File: src/rtl/fracmul_pkg.sv
// Shared types and width helpers for the sequential fraction multiplier family.
package fracmul_pkg;

  typedef enum logic [1:0] {IDLE, RUN, DONE} state_t;

  // Product width PW for an n-bit Q1.(n-1) operand pair.
  function automatic int prod_w(input int n);
    return 2 * n - 1;
  endfunction

  // Step counter width CW; counts 0..n-1.
  function automatic int cnt_w(input int n);
    return (n <= 1) ? 1 : $clog2(n);
  endfunction

  // Largest positive two's-complement value of width w (0 followed by w-1 ones).
  function automatic logic [63:0] sat_pos(input int w);
    return 64'hFFFF_FFFF_FFFF_FFFF >> (65 - w);
  endfunction

endpackage

File: src/rtl/fracmul_round_sat.sv
// Rounds a Q1.(2N-2) product half-up to Q1.(N-1), saturating positive wrap.
module fracmul_round_sat
  import fracmul_pkg::*;
#(
  parameter int N = 8
) (
  input  logic [N-1:0] prod_hi,
  input  logic         rnd_bit,
  output logic [N-1:0] rnd
);

  localparam logic [N-1:0] SAT_RND = N'(sat_pos(N));

  logic signed [N:0] sum;

  // Only a positive value can overflow when adding the round bit.
  always_comb begin
    sum = $signed({prod_hi[N-1], prod_hi}) + $signed({{N{1'b0}}, rnd_bit});
    rnd = sum[N-1:0];
    if (sum[N] != sum[N-1]) rnd = SAT_RND;
  end

endmodule

File: src/rtl/fraction_multiplier_n.sv
// Sequential add/sub-and-shift two's-complement fraction multiplier, one step per
// multiplier bit, with a rounded/saturated N-bit result.
module fraction_multiplier_n
  import fracmul_pkg::*;
#(
  parameter int N = 8
) (
  input  logic           CLK,
  input  logic           RST,
  input  logic           St,
  input  logic [N-1:0]   Mplier,
  input  logic [N-1:0]   Mcand,
  output logic [2*N-2:0] Product,
  output logic [N-1:0]   ProductRnd,
  output logic           Ovf,
  output logic           Busy,
  output logic           Done
);

  localparam int PW = prod_w(N);
  localparam int CW = cnt_w(N);
  localparam logic [PW-1:0] SAT_PROD = PW'(sat_pos(PW));
  localparam logic [N-1:0]  MIN_OP   = {1'b1, {(N-1){1'b0}}};
  localparam logic [CW-1:0] LAST_CNT = CW'(N - 1);

  state_t              state_q, state_d;
  logic signed [N-1:0] a_q, a_d;
  logic signed [N-1:0] mcand_q, mcand_d;
  logic [N-1:0]        b_q, b_d;
  logic [CW-1:0]       cnt_q, cnt_d;
  logic                ovf_pend_q, ovf_pend_d;
  logic [PW-1:0]       product_q, product_d;
  logic                ovf_q, ovf_d;
  logic                busy_q, busy_d;
  logic                done_q, done_d;

  logic signed [N:0]   mc_ext, addend, sum;
  logic                last_step;

  always_comb begin
    state_d    = state_q;
    a_d        = a_q;
    b_d        = b_q;
    mcand_d    = mcand_q;
    cnt_d      = cnt_q;
    ovf_pend_d = ovf_pend_q;
    product_d  = product_q;
    ovf_d      = ovf_q;
    busy_d     = busy_q;
    done_d     = done_q;

    // The sign-bit step subtracts, which makes a negative multiplier work.
    last_step = (cnt_q == LAST_CNT);
    mc_ext    = {mcand_q[N-1], mcand_q};
    addend    = '0;
    if (b_q[0]) addend = last_step ? -mc_ext : mc_ext;
    sum = {a_q[N-1], a_q} + addend;

    unique case (state_q)
      IDLE: begin
        if (St) begin
          a_d        = '0;
          b_d        = Mplier;
          mcand_d    = Mcand;
          cnt_d      = '0;
          ovf_pend_d = (Mplier == MIN_OP) && (Mcand == MIN_OP);
          busy_d     = 1'b1;
          done_d     = 1'b0;
          state_d    = RUN;
        end
      end
      RUN: begin
        a_d   = sum[N:1];
        b_d   = {sum[0], b_q[N-1:1]};
        cnt_d = cnt_q + CW'(1);
        if (last_step) begin
          product_d = ovf_pend_q ? SAT_PROD : {sum[N-1:0], b_q[N-1:1]};
          ovf_d     = ovf_pend_q;
          busy_d    = 1'b0;
          done_d    = 1'b1;
          state_d   = DONE;
        end
      end
      DONE: begin
        done_d  = 1'b0;
        state_d = IDLE;
      end
      default: state_d = IDLE;
    endcase
  end

  always_ff @(posedge CLK) begin
    if (RST) begin
      state_q    <= IDLE;
      a_q        <= '0;
      b_q        <= '0;
      cnt_q      <= '0;
      ovf_pend_q <= 1'b0;
      product_q  <= '0;
      ovf_q      <= 1'b0;
      busy_q     <= 1'b0;
      done_q     <= 1'b0;
    end else begin
      state_q    <= state_d;
      a_q        <= a_d;
      b_q        <= b_d;
      cnt_q      <= cnt_d;
      ovf_pend_q <= ovf_pend_d;
      product_q  <= product_d;
      ovf_q      <= ovf_d;
      busy_q     <= busy_d;
      done_q     <= done_d;
    end
  end

  always_ff @(posedge CLK) begin
    mcand_q <= mcand_d;
  end

  fracmul_round_sat #(.N(N)) u_round_sat (
    .prod_hi (product_q[PW-1:N-1]),
    .rnd_bit (product_q[N-2]),
    .rnd     (ProductRnd)
  );

  assign Product = product_q;
  assign Ovf     = ovf_q;
  assign Busy    = busy_q;
  assign Done    = done_q;

endmodule

File: config.mk
export PLATFORM = ihp-sg13g2
export DESIGN_NAME = fraction_multiplier_n
export DESIGN_NICKNAME = d
export VERILOG_FILES = /design/src/rtl/fracmul_pkg.sv /design/src/rtl/fracmul_round_sat.sv /design/src/rtl/fraction_multiplier_n.sv
export SDC_FILE = /design/constraint.sdc
export NUM_CORES = 1
export LEC_CHECK = 0
export ABC_CLOCK_PERIOD_IN_PS = 2100
export BUFFER_PORTS_ARGS = -buffer_cell sg13g2_buf_1
export CORE_AREA = 18 18 114 117
export CTS_CLUSTER_SIZE = 8
export DETAILED_ROUTE_END_ITERATION = 12
export DIE_AREA = 0 0 132 135
export MAX_ROUTING_LAYER = Metal4
export PLACE_DENSITY = 0.81
export SLEW_MARGIN = 20
export SYNTH_ARGS = -nofsm -noshare
export SYNTH_HDL_FRONTEND = slang
export SYNTH_SLANG_ARGS = --single-unit
export TNS_END_PERCENT = 30
File: constraint.sdc
create_clock -name CLK -period 2.1 [get_ports CLK]
set_input_delay 0.315 -clock CLK [delete_from_list [all_inputs] [get_ports CLK]]
set_output_delay 0.315 -clock CLK [all_outputs]
set_load 0.05 [all_outputs]
==> results.txt, run 1 <==
----------------------------------------------------
[Global routing]
  Final global-route overflow total ... 0
  Largest net degree at the start of global routing ... 9
  Via count of the first global-routing pass ... 2620
  Wire length of the first global-routing pass ... 16100 um
  Global routing usage summed across all routing layers ... 0.111
  Initial antenna violation count ... 0

[Timing]
  Unrepaired setup endpoints after global routing ... no
  Hold Fails Final Rpt ... 0
  Achievable Freq ... 521 MHz
  Max-fanout violation count ... 0
  Period Utilization, post-route ... 0.915
  Worst-case clock skew ... 0.00980 ns
  Worst-Margin Slew ... 0.382 ns
  Min Clock Period, post-route ... 1.92 ns
  Final WS setup ... 0.179 ns
  Fin. max-slew vios ... 0
  Total of endpoints with negative setup slack in the final report ... 0
  Setup TNS ... 0 ns
  Tightest slew margin relative to the limit ... 0.848

[Drt]
  Avg Vias per Cell ... 5.77
  Post-detailed-route DRC marker count ... 0
  TritonRoute pass-1 iters ... 4
  Starting DRC count in detailed routing ... 195
  Via count ... 2624
  Number of antenna-violating nets in the routed design ... 0
  DRT Wirelength ... 9590 um
  Wire length per cell after detailed routing ... 21.1 um

[Floorplanning]
  Die outline area ... 17800 um^2
  Area of the core ... 9030 um^2
  Total I/O pin count ... 45
  Starting utilization of the core area ... 0.576
  Y dimension of the die ... 135 um
  FP Rows ... 25
  Tapcell count ... 0
  Overall die width ... 132 um

[Placement]
  Post-placement worst setup slack ... 0.231 ns
  Number of cells in the design after placement ... 446
  Input/output buffers ... 44
  Placed wire-length estimate ... 7690 um
  Final Wtd Congestion ... 0.595

[Clock tree]
  Worst-Skew Late Latency ... 0.23 ns
  Number of H-tree levels ... 3
  Clock root buffer master ... sg13g2_buf_4
  Clock transition at the registers of the reported paths ... 0.05 ns
  TritonCTS clock tree ... done
  Buffers inserted during post-CTS setup optimization ... 0
  Number of buffers created by CTS ... 9
  Max Root-Sink Buffers ... 2
  Post-CTS resize count ... 0
  CTS Hold Buffers Added ... 0
  Number of clock sinks ... 48

[Synthesis]
  Average size of a mapped cell ... 14.8 um^2
  Simple-gate share of the synthesized area ... 0.286
  Fraction of synthesized cell area in xor and xnor cells ... 0.0614
  Count of different cell masters after synthesis ... 30
  Dominant combinational cell family by area after synthesis ... simple AND/OR/NAND/NOR gates
  Register area share after synthesis ... 0.452
  Share of the synthesized area in compound gates (AO/OA/AOI/OAI) ... 0.129
  Post-Syn Area ... 5200 um^2
  Cell count after synthesis ... 351
  Flop and latch count out of synthesis ... 48
  Multiplexer fraction of the synthesized cell area ... 0.0244
  Number of warnings reported in the yosys synthesis log ... 1

[Cells and area]
  Area added between synthesis and finish ... 15.5%
  Non-filler cells, final ... 455
  Antenna cell count ... 0
  Share of layout cells above drive strength 1 ... 0.0374
  Fill cell instance count of the final layout ... 480
  Number of nets at the end of the flow ... 476
  Final core utilization ... 0.665

[Power and ir drop]
  Power density over cell area ... 305 nW/um^2
  Total design power ... 1830 uW
  Worst IR drop on VDD ... 4.22 mV
  Total leakage power ... 0.209 uW

[Min path]
  Worst Min Path Start ... Mcand[1]
  Worst min-delay path endpoint ... mcand_q[1]
  Hold crit path type ... input pin to register
  Number of instances on the worst hold path ... 3

[Status]
  Run status ... completed

[Critical path]
  Arrival time worst endpoint ... 1.61 ns
  Flop-to-flop setup slack ... 0.24 ns
  Startpoint of the worst register-to-register path ... cnt_q[0]
  Critical Path Source ... Product[7]
  Data required time at the worst endpoint ... 1.78 ns
  Worst setup SP type ... register
  Largest fanout on the critical path ... 6
  Worst r2r path cells ... 10
  Nature of the critical path endpoint ... output pin
  CP Class ... register to output pin
  Reg-to-Reg End ... a_q[6]

[Run]
  Max-capacitance violation count ... 0

----------------------------------------------------
-- sequential cells by signal, indices dropped and copies added (netlist names) --
| register | count |
|---|---|
| Done | 1 |
| ovf_pend_q | 1 |
| Ovf | 1 |
| Product | 15 |
| b_q | 8 |
| mcand_q | 8 |
| state_q | 2 |
| a_q | 8 |
| Busy | 1 |
| cnt_q | 3 |
-- synthesized netlist by cell type (all sizes together) --
master,count,share of area
nor3,28,0.049
nand4,6,0.013
xor2,4,0.011
nand3,9,0.016
a21o,4,0.0098
or3,3,0.0073
nand2,41,0.057
or4,4,0.011
nor2b,5,0.0087
xnor2,18,0.050
nand2b,5,0.0087
and2,4,0.0070
buf,20,0.034
nor2,54,0.075
a221oi,4,0.011
nand3b,5,0.012
mux2,7,0.024
or2,2,0.0035
nor4,6,0.013
a21oi,29,0.051
tiehi,1,0.0014
a22oi,9,0.019
and3,2,0.0049
inv,11,0.012
o21ai,22,0.038
dfrbpq,48,0.45
-- power breakdown --
group          switching [uW]  internal, uW
combinational            99.2          65.5
sequential               31.4          1280
clock                     197           158
-- layout by cell type (no fill, tap or decap) --
cell type        instances
sg13g2_nand3_1           9
sg13g2_nand2b_2          1
sg13g2_buf_4             9
sg13g2_or3_1             3
sg13g2_or4_1             4
sg13g2_o21ai_1          22
sg13g2_xnor2_1          18
sg13g2_a21o_1            4
sg13g2_xor2_1            4
sg13g2_inv_1            11
sg13g2_nand2b_1          4
sg13g2_a22oi_1           9
sg13g2_buf_1            62
sg13g2_and2_1            4
sg13g2_nor2_1           54
sg13g2_a21oi_1          29
sg13g2_tiehi            48
sg13g2_nand4_1           6
sg13g2_nor2b_1           5
sg13g2_nor4_1            6
sg13g2_buf_2             6
sg13g2_dfrbpq_1         48
sg13g2_and3_1            1
sg13g2_or2_1             2
sg13g2_nand2_1          41
sg13g2_nand3b_1          5
sg13g2_nor3_1           28
sg13g2_and3_2            1
sg13g2_mux2_1            7
sg13g2_a221oi_1          4
-- worst max path at each step --
stage                    endpoint  cells past startpoint  slack [ns]
global route        ProductRnd[5]                      8        0.02
floorplan           ProductRnd[1]                      7        0.36
finish              ProductRnd[5]                      8        0.18
detailed placement    Product[14]                     10        0.23
CTS                 ProductRnd[3]                      8        0.06
global placement      Product[14]                     10        0.30
-- stage by stage --
step | hold WS (ns) | area [um^2]
after floorplan | 0.284 | 5540
after global placement | 0.289 | 5860
after detailed placement | 0.294 | 5860
after CTS | 0.245 | 5990
after global routing | 0.239 | 6000
final | 0.269 | 6000
-- critical path: stages (launching register included) --
cell and delay, ns:
sg13g2_dfrbpq_1 0.23, sg13g2_and3_1 0.17, sg13g2_and2_1 0.12, sg13g2_and2_1 0.13, sg13g2_nand3_1 0.16, sg13g2_or2_1 0.16
sg13g2_nand2b_2 0.15, sg13g2_nand2_1 0.05, sg13g2_buf_1 0.21
-- cell families (layout without fill, tap and decap cells) --
logic type             after synthesis  in the layout
XOR/XNOR                            22             22
multiplexers                         7              7
buffers and inverters               31             88
AND/OR/NAND/NOR                    174            174
AO/OA/AOI/OAI                       68             68
other                                1             48
flip-flops                          48             48
-- per-layer routing --
| metal | up-vias | global-route usage | routed length (um) |
|---|---|---|---|
| Metal5 | - | - | 0 |
| Metal4 | 0 | 0 | 306 |
| Metal1 | 1406 | - | - |
| Metal2 | 1152 | 0.223 | 5440 |
| Metal3 | 66 | 0.111 | 3840 |
-- layout make-up --
type | instances | area (um^2) | share of cell area
Sequential cell | 48 | 2350 | 0.392
Tie cell | 48 | 348 | 0.0580
Multi-Input combinational cell | 271 | 2610 | 0.434
Inverter | 11 | 59.9 | 0.00998
Clock buffer | 9 | 131 | 0.0218
Timing Repair Buffer | 68 | 504 | 0.0840
(Power assumes the default switching activity.)
==> inputs of run 2 (changes only) <==
CORE_AREA = 18 18 115 118   (was 18 18 114 117)
DIE_AREA = 0 0 133 136   (was 0 0 132 135)
PLACE_DENSITY = 0.8   (was 0.81)
SYNTH_HIERARCHICAL = 1   (was not set)
==> run 2 against run 1 <==
Compared with the run above:
- area after synthesis up 1.5%
- clock skew is 0.0012 ns lower
- worst hold slack improved by 0.0093 ns
- sequential cell count stayed put
- setup slack worse by 0.0058 ns
- cell count is 0.44% higher
- via count up 1.0%
- die area is 1.5% higher
- register-to-register slack worse by 0.07 ns
- first-iteration DRC count rose by 25%
- critical path depth up 1
- highest routed layer unchanged
==> results.txt, run 2 <==
----------------------------------------------------
[Synthesis]
  Flop and latch count out of synthesis ... 48 (unchanged)
  Register area share after synthesis ... 0.446 (-0.00670)
  Most common cell in the synthesized netlist ... sg13g2_dfrbpq_1
  Dominant cells by area after synthesis ... sg13g2_dfrbpq_1 45%, sg13g2_a21oi_1 5.8%, sg13g2_nand2_1 5.8%
  Count of different cell masters after synthesis ... 31 (+3.3%)
  Post-Syn Area ... 5280 um^2 (+1.5%)
  Average size of a mapped cell ... 14.9 um^2 (+0.93%)
  Primary flip-flop cell chosen by synthesis mapping ... sg13g2_dfrbpq_1
  Largest area contributor in the synthesized netlist ... sg13g2_dfrbpq_1
  Cell count after synthesis ... 353 (+0.57%)
  Number of warnings reported in the yosys synthesis log ... 4 (+3)
  Portion of synthesized cell area occupied by the leading cell type ... 0.446 (-0.00670)
  Most instantiated cells after synthesis ... 48 x sg13g2_dfrbpq_1, 42 x sg13g2_nand2_1, 42 x sg13g2_nor2_1, 34 x sg13g2_a21oi_1, 22 x sg13g2_nor3_1

[Global routing]
  Final global-route overflow total ... 0 (unchanged)
  Largest net degree at the start of global routing ... 9 (unchanged)
  Global routing usage summed across all routing layers ... 0.111 (+0.000356)
  Initial antenna violation count ... 0 (unchanged)
  Via count of the first global-routing pass ... 2638 (+0.69%)
  Wire length of the first global-routing pass ... 16200 um (+0.45%)

[Cells and area]
  Most common library cell in the layout ignoring fill and taps ... sg13g2_buf_1
  Final core utilization ... 0.639 (-0.0260)
  Fill cell instance count of the final layout ... 527 (+9.8%)
  Antenna cell count ... 0 (unchanged)
  Area used by sequential logic in the layout ... 2350 um^2 (unchanged)
  Share of layout cells above drive strength 1 ... 0.0328 (-0.00454)
  Area added between synthesis and finish ... 14.8%
  Non-filler cells, final ... 457 (+0.44%)
  Number of flip-flops in the largest register ... 15 (unchanged)
  Number of nets at the end of the flow ... 478 (+0.42%)
  Area occupied by multi-input gates ... 2640 um^2 (+1.2%)
  Commonest cells after routing, fill and taps aside ... 66 x sg13g2_buf_1, 48 x sg13g2_dfrbpq_1, 48 x sg13g2_tiehi, 42 x sg13g2_nand2_1, 42 x sg13g2_nor2_1

[Drt]
  DRT Wirelength ... 9720 um (+1.4%)
  Number of antenna-violating nets in the routed design ... 0 (unchanged)
  Wire length per cell after detailed routing ... 21.3 um (+0.95%)
  Via count ... 2651 (+1.0%)
  Starting DRC count in detailed routing ... 244 (+25%)
  TritonRoute pass-1 iters ... 4 (unchanged)
  Sum of Metal4 wire segment lengths after detailed routing ... 464 um (+52%)
  Routed length on Metal3 ... 4090 um (+6.7%)
  Total routed wire length on the Metal2 layer ... 5160 um (-5.1%)
  Post-detailed-route DRC marker count ... 0 (unchanged)
  Avg Vias per Cell ... 5.80 (+0.59%)

[Floorplanning]
  Die outline area ... 18100 um^2 (+1.5%)
  FP Rows ... 26 (+4.0%)
  Tapcell count ... 0 (unchanged)
  Area of the core ... 9480 um^2 (+5.0%)
  Overall die width ... 133 um (+0.76%)
  Total I/O pin count ... 45 (unchanged)
  Starting utilization of the core area ... 0.556 (-0.0194)
  Y dimension of the die ... 136 um (+0.74%)

[Placement]
  Number of cells in the design after placement ... 445 (-0.22%)
  Final Wtd Congestion ... 0.624 (+4.9%)
  Placed wire-length estimate ... 7740 um (+0.68%)
  Post-placement worst setup slack ... 0.0965 ns (-0.135 ns)
  Input/output buffers ... 44 (unchanged)

[Critical path]
  Nature of the critical path endpoint ... register
  Largest fanout on the critical path ... 8 (+2)
  Arrival time worst endpoint ... 2.02 ns (+0.41 ns)
  Stage delay of the slowest cell on the critical path ... 0.25 ns (+0.02 ns)
  CP Class ... register to register
  Crit path max-delay cell type ... sg13g2_dfrbpq_1
  Worst setup SP type ... register
  Data required time at the worst endpoint ... 2.19 ns (+0.41 ns)
  Worst-path cell chain ... and3_1, o21ai_1, xor2_1, a22oi_1, a22oi_1, nand2_1, a221oi_1, xnor2_1, a221oi_1
  Worst r2r path cells ... 9 (-1)

[Timing]
  Worst-case clock skew ... 0.00860 ns (-0.00120 ns)
  Worst-Margin Slew ... 0.337 ns (-0.0452 ns)
  Fin. max-slew vios ... 0 (unchanged)
  Min Clock Period, post-route ... 1.93 ns (+0.00584 ns)
  Tightest slew margin relative to the limit ... 0.866 (+0.0180)
  Max-fanout violation count ... 0 (unchanged)
  Final hold slack ... 0.278 ns (+0.00931 ns)
  Period Utilization, post-route ... 0.918 (+0.00278)
  Final WS setup ... 0.173 ns (-0.00584 ns)
  Achievable Freq ... 519 MHz (-0.30%)
  Unrepaired setup endpoints after global routing ... yes
  Hold Fails Final Rpt ... 0 (unchanged)
  Total of endpoints with negative setup slack in the final report ... 0 (unchanged)

[Clock tree]
  Number of buffers created by CTS ... 9 (unchanged)
  Clock transition at the registers of the reported paths ... 0.05 ns (about the same)
  TritonCTS clock tree ... done
  Clock root buffer master ... sg13g2_buf_4
  Max Root-Sink Buffers ... 2 (unchanged)
  Buffers inserted during post-CTS setup optimization ... 0 (unchanged)
  Number of clock sinks ... 48 (unchanged)
  Number of H-tree levels ... 3 (unchanged)
  Post-CTS resize count ... 0 (unchanged)
  Worst-Skew Late Latency ... 0.24 ns (about the same)
  CTS Hold Buffers Added ... 0 (unchanged)

[Power and ir drop]
  Total leakage power ... 0.230 uW (+10%)
  Power density over cell area ... 300 nW/um^2 (-1.4%)
  Worst IR drop on VDD ... 3.29 mV (-22%)

[Min path]
  Number of instances on the worst hold path ... 2 (-1)
  Hold crit path type ... input pin to register

[Status]
  Run status ... completed

[Run]
  Max-capacitance violation count ... 0 (unchanged)

----------------------------------------------------
==> run 2: cell types whose count changed after synthesis, moves of 5 or more <==
cell	before	now
sg13g2_nor2_1	54	42
sg13g2_a21oi_1	29	34
sg13g2_inv_1	11	17
sg13g2_a221oi_1	4	9
sg13g2_nor3_1	28	22
sg13g2_nand3_1	9	14
sg13g2_mux2_1	7	12
sg13g2_xnor2_1	18	12
==> run 2: metal layers <==
layer   GRT usage  vias up  part of all wire
Metal3      0.116       69              0.42
Metal2      0.217     1162              0.53
Metal1          -     1420                 -
Metal4          0        0             0.048
Metal5          -        -                 0
==> run 2: worst max-delay path: cells and delay by family, from the launching register on <==
kind | cells | cell delay, ns
AO/OA/AOI/OAI | 5 | 0.81
XOR/XNOR | 2 | 0.37
flip-flops | 1 | 0.25
AND/OR/NAND/NOR | 2 | 0.37
==> run 2: worst paths after layout <==
path / start / slack [ns] / to
max: cnt_q[0] / 0.17 / Product[13]
min: Mcand[5] / 0.28 / mcand_q[5]
max reg2reg: cnt_q[0] / 0.17 / Product[13]
min reg2reg: Ovf / 0.31 / Ovf
==> run 2: logic make-up after synthesis <==
| family | count (synthesis) | share of synthesized area |
|---|---|---|
| AND/OR/NAND/NOR | 160 | 0.259 |
| other | 1 | 0.00138 |
| XOR/XNOR | 18 | 0.0495 |
| buffers and inverters | 37 | 0.0530 |
| multiplexers | 13 | 0.0451 |
| AO/OA/AOI/OAI | 76 | 0.146 |
| flip-flops | 48 | 0.446 |
==> run 2: power breakdown <==
part	internal, uW	switching [uW]
combinational	61.0	94.0
clock	158	202
sequential	1280	27.3
==> run 2: metrics by stage <==
step | instance area, um^2 | TNS [ns] | power, uW
finish | 6060 | 0 | 1820
CTS | 6030 | 0 | 1820
detailed placement | 5900 | 0 | 1470
global route | 6060 | -0.0194 | 1880
global placement | 5900 | 0 | 1470
floorplan | 5620 | 0 | 1430
==> run 2: layout make-up <==
cell class / instances / area share
Multi-Input combinational cell: 267 / 0.435
Inverter: 17 / 0.0153
Clock buffer: 9 / 0.0216
Tie cell: 48 / 0.0575
Sequential cell: 48 / 0.388
Timing Repair Buffer: 68 / 0.0821
==> inputs of run 3 (changes only) <==
ABC_AREA = 1   (was not set)
CORE_AREA = 18 18 111 114   (was 18 18 115 118)
DIE_AREA = 0 0 129 132   (was 0 0 133 136)
PLACE_DENSITY = 0.81   (was 0.8)
==> run 3 against run 2 <==
Compared with the run above:
- final area is 6.6% lower
- setup slack better by 0.13 ns
- clock-buffer cell count stayed put
- global-route usage is 0.72 points lower
- sequential share of layout area is 2.7 points higher
- utilization is 0.77 points higher
- die area is 5.9% lower
- fmax is 7.1% higher
- critical path type unchanged
- critical endpoint is now a_q[5]
==> results.txt, run 3 <==
----------------------------------------------------
[Synthesis]
  Portion of synthesized cell area occupied by the leading cell type ... 0.489 (+0.0437)
  Flop and latch count out of synthesis ... 48 (unchanged)
  Cell count after synthesis ... 331 (-6.2%)
  Count of different cell masters after synthesis ... 26 (-16%)
  Largest area contributor in the synthesized netlist ... sg13g2_dfrbpq_1
  Most instantiated cells after synthesis ... 52 x sg13g2_a21oi_1, 48 x sg13g2_dfrbpq_1, 41 x sg13g2_nand2_1, 40 x sg13g2_inv_1, 39 x sg13g2_o21ai_1
  Dominant cells by area after synthesis ... sg13g2_dfrbpq_1 49%, sg13g2_a21oi_1 9.8%, sg13g2_o21ai_1 7.4%
  Most common cell in the synthesized netlist ... sg13g2_a21oi_1
  Primary flip-flop cell chosen by synthesis mapping ... sg13g2_dfrbpq_1
  Register area share after synthesis ... 0.489 (+0.0437)
  Post-Syn Area ... 4800 um^2 (-8.9%)
  Number of warnings reported in the yosys synthesis log ... 4 (unchanged)
  Average size of a mapped cell ... 14.5 um^2 (-2.9%)

[Placement]
  Input/output buffers ... 44 (unchanged)
  Number of cells in the design after placement ... 431 (-3.1%)
  Placed wire-length estimate ... 7080 um (-8.5%)
  Final Wtd Congestion ... 0.604 (-3.2%)

[Cells and area]
  Commonest cells after routing, fill and taps aside ... 62 x sg13g2_buf_1, 52 x sg13g2_a21oi_1, 48 x sg13g2_dfrbpq_1, 48 x sg13g2_tiehi, 41 x sg13g2_nand2_1
  Number of nets at the end of the flow ... 461 (-3.6%)
  Most common library cell in the layout ignoring fill and taps ... sg13g2_buf_1
  Antenna cell count ... 0 (unchanged)
  Share of layout cells above drive strength 1 ... 0.0659 (+0.0331)
  Area added between synthesis and finish ... 17.8%
  Number of flip-flops in the largest register ... 15 (unchanged)
  Area used by sequential logic in the layout ... 2350 um^2 (unchanged)
  Area occupied by multi-input gates ... 2140 um^2 (-19%)
  Fill cell instance count of the final layout ... 491 (-6.8%)
  Non-filler cells, final ... 440 (-3.7%)

[Floorplanning]
  Die outline area ... 17000 um^2 (-5.9%)
  Total I/O pin count ... 45 (unchanged)
  Overall die width ... 129 um (-3.0%)
  Starting utilization of the core area ... 0.549 (-0.00764)
  Tapcell count ... 0 (unchanged)
  Y dimension of the die ... 132 um (-2.9%)
  FP Rows ... 25 (-3.8%)
  Area of the core ... 8750 um^2 (-7.7%)

[Global routing]
  Final global-route overflow total ... 0 (unchanged)
  Wire length of the first global-routing pass ... 14300 um (-11%)
  Initial antenna violation count ... 0 (unchanged)
  Global routing usage summed across all routing layers ... 0.104 (-0.00720)
  Via count of the first global-routing pass ... 2381 (-9.7%)
  Largest net degree at the start of global routing ... 9 (unchanged)

[Clock tree]
  Post-CTS resize count ... 0 (unchanged)
  Number of clock sinks ... 48 (unchanged)
  Buffers inserted during post-CTS setup optimization ... 0 (unchanged)
  Number of buffers created by CTS ... 9 (unchanged)
  Clock transition at the registers of the reported paths ... 0.04 ns (about the same)
  Clock root buffer master ... sg13g2_buf_4
  Number of H-tree levels ... 3 (unchanged)
  Max Root-Sink Buffers ... 2 (unchanged)
  Worst-Skew Late Latency ... 0.23 ns (about the same)
  TritonCTS clock tree ... done
  CTS Hold Buffers Added ... 0 (unchanged)

[Critical path]
  Worst setup SP type ... register
  Worst-path cell chain ... nand2_2, nor2b_2, buf_1, inv_4, o21ai_1, nand3_1, xnor2_1, nand2_1, nand2_2, nand2_2, nand2_2, nand2_2, nand2_2, nand2_2, nand2_2, xor2_1, nand2_1, a21oi_1
  Buffers plus inverters on the worst setup path ... 2 (+2)
  Crit path max-delay cell type ... sg13g2_dfrbpq_1
  Data required time at the worst endpoint ... 2.20 ns (about the same)
  Arrival time worst endpoint ... 1.90 ns (-0.12 ns)
  Stage delay of the slowest cell on the critical path ... 0.22 ns (-0.03 ns)
  Most repeated library cell on the critical path ... sg13g2_nand2_2
  Largest fanout on the critical path ... 8 (unchanged)
  Nature of the critical path endpoint ... register
  CP Class ... register to register
  Dominant delay contributor by cell family on the critical path ... simple AND/OR/NAND/NOR gates

[Timing]
  Setup TNS ... 0 ns (unchanged)
  Hold Fails Final Rpt ... 0 (unchanged)
  Tightest slew margin relative to the limit ... 0.907 (+0.0417)
  Achievable Freq ... 556 MHz (+7.1%)
  Unrepaired setup endpoints after global routing ... no
  Worst-case clock skew ... 0.00526 ns (-0.00334 ns)
  Min Clock Period, post-route ... 1.80 ns (-0.128 ns)
  Period Utilization, post-route ... 0.857 (-0.0607)
  Worst-Margin Slew ... 0.232 ns (-0.105 ns)
  Max-fanout violation count ... 0 (unchanged)
  Fin. max-slew vios ... 0 (unchanged)
  Total of endpoints with negative setup slack in the final report ... 0 (unchanged)

[Drt]
  Starting DRC count in detailed routing ... 217 (-11%)
  Via count ... 2365 (-11%)
  DRT Wirelength ... 8790 um (-9.6%)
  Post-detailed-route DRC marker count ... 0 (unchanged)
  Number of antenna-violating nets in the routed design ... 0 (unchanged)
  Wire length per cell after detailed routing ... 20.0 um (-6.1%)
  TritonRoute pass-1 iters ... 4 (unchanged)
  Avg Vias per Cell ... 5.38 (-7.3%)

[Run]
  Max-capacitance violation count ... 0 (unchanged)

[Status]
  Run status ... completed

[Power and ir drop]
  Power density over cell area ... 320 nW/um^2 (+6.5%)
  Total leakage power ... 0.208 uW (-9.7%)
  Worst IR drop on VDD ... 3.62 mV (+10%)

[Min path]
  Hold crit path type ... input pin to register

----------------------------------------------------
==> run 3: power breakdown <==
| group | total, uW | internal [uW] | switching, uW |
|---|---|---|---|
| Combinational | 153 | 55.0 | 98.4 |
| Clock | 351 | 158 | 193 |
| Sequential | 1310 | 1280 | 22.3 |
| Total | 1810 | 1500 | 314 |
==> run 3: logic make-up after synthesis <==
| logic type | share of synthesized area |
|---|---|
| simple gates | 0.222 |
| compound gates | 0.174 |
| buf+inv | 0.0631 |
| flops | 0.489 |
| xor+xnor | 0.0453 |
| mux | 0.00378 |
| other cells | 0.00151 |
==> run 3: through the flow <==
stage                     power, uW  setup WS, ns  hold slack (ns)  cell area, um^2  utilization
after CTS                      1820         0.299            0.253             5660        0.647
after global placement         1470         0.409            0.279             5530        0.632
after floorplan                1430         0.550            0.264             5150            -
after global routing           1880        0.0862            0.244             5660        0.647
final                          1810         0.301            0.268             5660        0.647
after detailed placement       1470         0.323            0.276             5530        0.632
==> run 3: final cells by class <==
type / count / share of cell area
repair buffers: 63 / 0.0811
tie cells: 48 / 0.0615
clock buffers: 9 / 0.0231
inverters: 41 / 0.0404
flip-flops and latches: 48 / 0.415
multi-input cells: 231 / 0.379
==> run 3: worst paths after layout <==
kind              startpoint    endpoint  slack (ns)  cells after the start
setup reg to reg    cnt_q[0]      a_q[5]        0.30                     18
hold reg to reg     cnt_q[2]    cnt_q[2]        0.29                      2
setup / recovery    cnt_q[0]      a_q[5]        0.30                     18
hold / removal      Mcand[3]  mcand_q[3]        0.27                      3
==> run 3: worst min-delay path, cell delays in order <==
cell,delay [ns]
sg13g2_buf_1,0.05
sg13g2_inv_1,0.04
sg13g2_o21ai_1,0.06
==> run 3: routing by layer <==
metal	routed length (um)	vias to the layer above	global-route usage
Metal5	0	-	-
Metal4	414	0	0.000270
Metal3	3630	62	0.114
Metal2	4740	1004	0.196
Metal1	-	1299	-
